$ cat config.mk
export PLATFORM = asap7
export DESIGN_NAME = alu_pipe_16
export DESIGN_NICKNAME = d
export VERILOG_FILES = /design/src/rtl/alu_pipe_16_pkg.sv /design/src/rtl/alu_core_16.sv /design/src/rtl/alu_pipe_16.sv
export SDC_FILE = /design/constraint.sdc
export NUM_CORES = 1
export LEC_CHECK = 0
export BUFFER_PORTS_ARGS = -buffer_cell BUFx2_ASAP7_75t_R
export CAP_MARGIN = 25
export CORE_ASPECT_RATIO = 1.5
export CORE_MARGIN = 1
export CORE_UTILIZATION = 47
export CORNER = WC
export DETAILED_ROUTE_END_ITERATION = 8
export PLACE_DENSITY = 0.68
export SKIP_LAST_GASP = 1
export SYNTH_ARGS = -nofsm -noshare
export SYNTH_HDL_FRONTEND = slang
export SYNTH_SLANG_ARGS = --single-unit
export TNS_END_PERCENT = 50
$ cat constraint.sdc
# times in ps, capacitances in fF
create_clock -name clk -period 1510 [get_ports clk]
set_input_delay 453 -clock clk [delete_from_list [all_inputs] [get_ports clk]]
set_output_delay 453 -clock clk [all_outputs]
set_load 2 [all_outputs]
$ cat src/rtl/alu_pipe_16_pkg.sv
// rtl/alu_pipe_16_pkg.sv - ctrl bit positions, named ctrl encodings and stage-1 payload type for the Hack ALU pipe
package alu_pipe_16_pkg;

  localparam int ALU_ZX = 5;
  localparam int ALU_NX = 4;
  localparam int ALU_ZY = 3;
  localparam int ALU_NY = 2;
  localparam int ALU_F  = 1;
  localparam int ALU_NO = 0;

  localparam logic [5:0] ALU_ZERO = 6'b101010;
  localparam logic [5:0] ALU_ONE  = 6'b111111;
  localparam logic [5:0] ALU_NEG1 = 6'b111010;
  localparam logic [5:0] ALU_X    = 6'b001100;
  localparam logic [5:0] ALU_XPY  = 6'b000010;
  localparam logic [5:0] ALU_XMY  = 6'b010011;

  typedef struct packed {
    logic [15:0] x;
    logic [15:0] y;
    logic [5:0]  ctrl;
  } alu_op_t;

endpackage

$ cat src/rtl/alu_core_16.sv
// rtl/alu_core_16.sv - combinational 16-bit Hack ALU; ALU_OVF_EN adds signed-add overflow output ovf
module alu_not16 (
  input  logic [15:0] a,
  output logic [15:0] y
);
  assign y = ~a;
endmodule

module alu_core_16
  import alu_pipe_16_pkg::*;
(
  input  logic [15:0] x,
  input  logic [15:0] y,
  input  logic [5:0]  ctrl,
  output logic [15:0] out,
  output logic        zr,
`ifdef ALU_OVF_EN
  output logic        ovf,
`endif
  output logic        ng
);

  logic [15:0] xa, xa_n, xb;
  logic [15:0] ya, ya_n, yb;
  logic [15:0] r, r_n;

  assign xa = ctrl[ALU_ZX] ? 16'h0000 : x;
  assign ya = ctrl[ALU_ZY] ? 16'h0000 : y;

  alu_not16 u_not_x (.a(xa), .y(xa_n));
  alu_not16 u_not_y (.a(ya), .y(ya_n));

  assign xb = ctrl[ALU_NX] ? xa_n : xa;
  assign yb = ctrl[ALU_NY] ? ya_n : ya;

  // 16-bit sum drops the carry out of bit 15
  assign r = ctrl[ALU_F] ? (xb + yb) : (xb & yb);

  alu_not16 u_not_r (.a(r), .y(r_n));

  assign out = ctrl[ALU_NO] ? r_n : r;
  assign zr  = (out == 16'h0000);
  assign ng  = out[15];

`ifdef ALU_OVF_EN
  assign ovf = ctrl[ALU_F] & (xb[15] == yb[15]) & (r[15] != xb[15]);
`endif

endmodule

$ cat src/rtl/alu_pipe_16.sv
// rtl/alu_pipe_16.sv - two-stage valid/ready pipelined Hack ALU; ALU_OVF_EN adds registered ovf output
module alu_pipe_16
  import alu_pipe_16_pkg::*;
#(
  parameter int WIDTH = 16
) (
  input  logic             clk,
  input  logic             reset,
  input  logic             in_valid,
  output logic             in_ready,
  input  logic [WIDTH-1:0] x,
  input  logic [WIDTH-1:0] y,
  input  logic [5:0]       ctrl,
  output logic             out_valid,
  input  logic             out_ready,
  output logic [WIDTH-1:0] out,
  output logic             zr,
`ifdef ALU_OVF_EN
  output logic             ovf,
`endif
  output logic             ng
);

  logic            s2_adv, s1_adv;
  logic            s1_valid_q, s1_valid_d;
  alu_op_t         s1_op_q, s1_op_d;
  logic            s2_valid_q, s2_valid_d;
  logic [15:0]     out_q, out_d, core_out;
  logic            zr_q, zr_d, core_zr;
  logic            ng_q, ng_d, core_ng;
`ifdef ALU_OVF_EN
  logic            ovf_q, ovf_d, core_ovf;
`endif

  alu_core_16 u_core (
    .x    (s1_op_q.x),
    .y    (s1_op_q.y),
    .ctrl (s1_op_q.ctrl),
    .out  (core_out),
    .zr   (core_zr),
`ifdef ALU_OVF_EN
    .ovf  (core_ovf),
`endif
    .ng   (core_ng)
  );

  always_comb begin
    // No skid buffer: in_ready ripples combinationally back from out_ready
    s2_adv = !s2_valid_q || out_ready;
    s1_adv = !s1_valid_q || s2_adv;

    s1_valid_d = s1_valid_q;
    s1_op_d    = s1_op_q;
    s2_valid_d = s2_valid_q;
    out_d      = out_q;
    zr_d       = zr_q;
    ng_d       = ng_q;
`ifdef ALU_OVF_EN
    ovf_d      = ovf_q;
`endif

    if (s1_adv) begin
      s1_valid_d = in_valid;
      if (in_valid) begin
        s1_op_d = '{x: x[15:0], y: y[15:0], ctrl: ctrl};
      end
    end

    if (s2_adv) begin
      s2_valid_d = s1_valid_q;
      if (s1_valid_q) begin
        out_d = core_out;
        zr_d  = core_zr;
        ng_d  = core_ng;
`ifdef ALU_OVF_EN
        ovf_d = core_ovf;
`endif
      end
    end
  end

  always_ff @(posedge clk or posedge reset) begin
    if (reset) begin
      s1_valid_q <= 1'b0;
      s1_op_q    <= '0;
      s2_valid_q <= 1'b0;
      out_q      <= '0;
      zr_q       <= 1'b0;
      ng_q       <= 1'b0;
`ifdef ALU_OVF_EN
      ovf_q      <= 1'b0;
`endif
    end else begin
      s1_valid_q <= s1_valid_d;
      s1_op_q    <= s1_op_d;
      s2_valid_q <= s2_valid_d;
      out_q      <= out_d;
      zr_q       <= zr_d;
      ng_q       <= ng_d;
`ifdef ALU_OVF_EN
      ovf_q      <= ovf_d;
`endif
    end
  end

  assign in_ready  = s1_adv;
  assign out_valid = s2_valid_q;
  assign out       = WIDTH'(out_q);
  assign zr        = zr_q;
  assign ng        = ng_q;
`ifdef ALU_OVF_EN
  assign ovf       = ovf_q;
`endif

endmodule

==> run summary <==
DPL Wire Length: 937 µm
port bufs: 61
Hold Path Stages: 1
# diodes: 0
DRC viols: 0
r2r setup slk: 620 ps
outcome: finished clean
cell mode on critical path: BUFx2
routed len/inst: 1.57 µm
asr flop ratio synth: 100%
Critical Path Start Type: input pin
Yosys warnings: 1
post-synthesis sequential area ratio: 31.9%
min cycle time layout: 1120 ps
largest area contributor in the netlist: DFFASRHQNx1
global-route M3 utilization: 15.9%
kind of end point of the critical path: output port
arrival time at the worst endpoint: 667 ps
setup_tns: 0 ps
H-tree depth: 3
Max IR drop VDD: 0.815 mV
Hold Path Origin: out[1]
setup repair after global routing missed its margin: false
layer with the highest usage: M3
DRT Wirelength: 1150 µm
fraction of layout cells with a size suffix above 1: 41.9%
Max-slew headroom: 24.2%
reg2reg end: zr
Total Routing Usage GR: 7.39%
Crit Reg-Reg Startpoint: s1_op_q[2]
Layout area overhead: 14.5%
main flop type after synthesis: DFFASRHQNx1
Routed Antenna Nets: 0
measured slew at the worst slew-check pin: 243 ps
CTS max path bufs: 2
Nets: 665
Crit Path Category: input pin to output port
Worst Reg-to-Reg Cells: 14
RD Place Congestion: 0.562
HP Class: flop to flop
number of synthesized register bits: 57
Buf/Inv on CP: 3
Fmax: 893 MHz
final period utilization: 74.1%
CTS Hold Bufs: 0
height of the die: 16.7 µm
Max Cap Viol: 0
# clock sinks: 57
required time worst endpoint: 1057 ps
via count: 4569
clock latency on the worst-skew pair: 91 ps
final-report setup violation count: 0
share of the synthesized area in the top cell type: 31.9%
register clock-pin slew on the reported worst setup and hold paths: 31 ps
die width: 11.8 µm
drt pass-1 iters: 4
syn_area_per_cell: 0.131 µm²
kind of cell adding the most delay to the critical path: buffers and inverters
Syn Std Cell Area: 67.6 µm²
grt total ovfl: 0
dominant cell by count in the synthesized netlist: OA21x2
final hold vios: 0
Cell variety after synth: 40
total setup buffers inserted after CTS: 0
root buffer cell: BUFx4
CORE AREA: 142 µm²
first-pass GRT wire length: 1930 µm
slowest cell on the critical path: BUFx2
starting density of the core: 47.7%
Global Route M2 Usage: 15.1%
CTS tree: built
synth cell count leaders: OA21x2, DFFASRHQNx1, AO21x1
initial DRC count: 90
top post-synthesis cells by area: DFFASRHQNx1, OA21x2, XNOR2x2
CP Max Fanout: 26
slowest cell delay on critical path: 75 ps
Hold Worst Slack: 85.1 ps
Gates resized, CTS repair: 0
hold endpoint: out[1]
Pins Over Slew Limit: 0
Static Leakage: 0.692 µW
number of global-route vias before repair: 4425
# rows: 54
CTS Buf Count: 9
num ports: 62
M4 Usage GRT: 2.88%
Vias/cell: 6.22
largest net degree at the start of global routing: 41
Syn Inst Count: 516
PwrDens: 2510 nW/µm²
final clock skew: 6.84 ps
Die ar.: 197 µm²
crit path cell chain: BUFx2, OR3x1, BUFx2, BUFx2
==> through the flow <==
stage                     instance area, µm²  cells  power, µW  worst slack, ps  util [%]
after global routing                    77.4    735        203              381      54.6
after global placement                  75.8    719        168              393      53.5
final                                   77.4    735        194              390      54.6
after detailed placement                75.8    719        169              392      53.5
after floorplan                         70.1    572        155              470         -
after CTS                               77.4    735        196              391      54.6
==> worst max-delay path by stage <==
| stage | from | depth (start not counted) | end |
|---|---|---|---|
| detailed placement | out_ready | 4 | in_ready |
| floorplan | out_ready | 3 | in_ready |
| global placement | out_ready | 4 | in_ready |
| CTS | out_ready | 4 | in_ready |
| finish | out_ready | 4 | in_ready |
| global route | out_ready | 4 | in_ready |
==> state kept, by name, indices dropped and copies added (netlist names) <==
register / count
out: 16
out_valid: 1
s1_op_q: 38
s1_valid_q: 1
zr: 1
==> worst register-to-register path: stages (launching register included) <==
cell and delay (ps):
DFFASRHQNx1 84, BUFx2 87, INVx1 93, AO21x1 53
AND4x1 37, FAx1 35, INVx1 37, AO21x1 45
MAJx2 50, AO32x1 72, OR3x1 51, OA211x2 58
XOR2x2 55, AND5x1 63, AO32x1 38
==> cells by family (layout without fill, tap and decap cells) <==
kind of cell,count (synthesis),after routing,synth area share [%]
flip-flops,57,57,31.9
other,1,57,0.0647
XOR/XNOR,52,52,12.4
AND/OR/NAND/NOR,159,159,21.3
adder cells (fa/ha/maj),10,10,2.05
AO/OA/AOI/OAI,155,155,25.1
buffers and inverters,82,137,7.20
==> cell type report <==
cell class              count  area, µm²
repair buffers             69       5.03
multi-input cells         376       41.1
tie cells                  57       2.49
well taps                 108       3.15
inverters                  52       2.36
clock inverters             5      0.467
fillers                   809       64.3
clock buffers              11       1.20
flip-flops and latches     57       21.6
==> power breakdown <==
part	total, µW	switching, µW	internal [µW]
Combinational	120	55.9	63.2
Sequential	48.2	4.40	43.6
Clock	26.7	14.2	12.5
==> cells in the final DEF, fill, tap and decap left out, types with 11 or more instances in the layout <==
master       netlist  routed
AND2x2            35      35
AND3x1            11      11
AO21x1            52      52
BUFx2             22      70
DFFASRHQNx1       57      57
INVx1             50      49
NAND2x1           42      42
NOR2x1            18      18
OA21x2            59      59
OR2x2             11      11
OR3x1             27      27
TIEHIx1            1      57
XNOR2x2           35      35
XOR2x2            15      15
==> per-layer routing <==
metal / share of wire (%) / routed length (µm) / vias to the layer above
M3: 52 / 605 / 172
M2: 37 / 424 / 2482
M6: 0 / 0 / 0
M5: 2.8 / 32 / 0
M1: - / - / 1885
M4: 7.8 / 90 / 30
M7: 0 / 0 / -
Power figures use the tool's default switching activity.
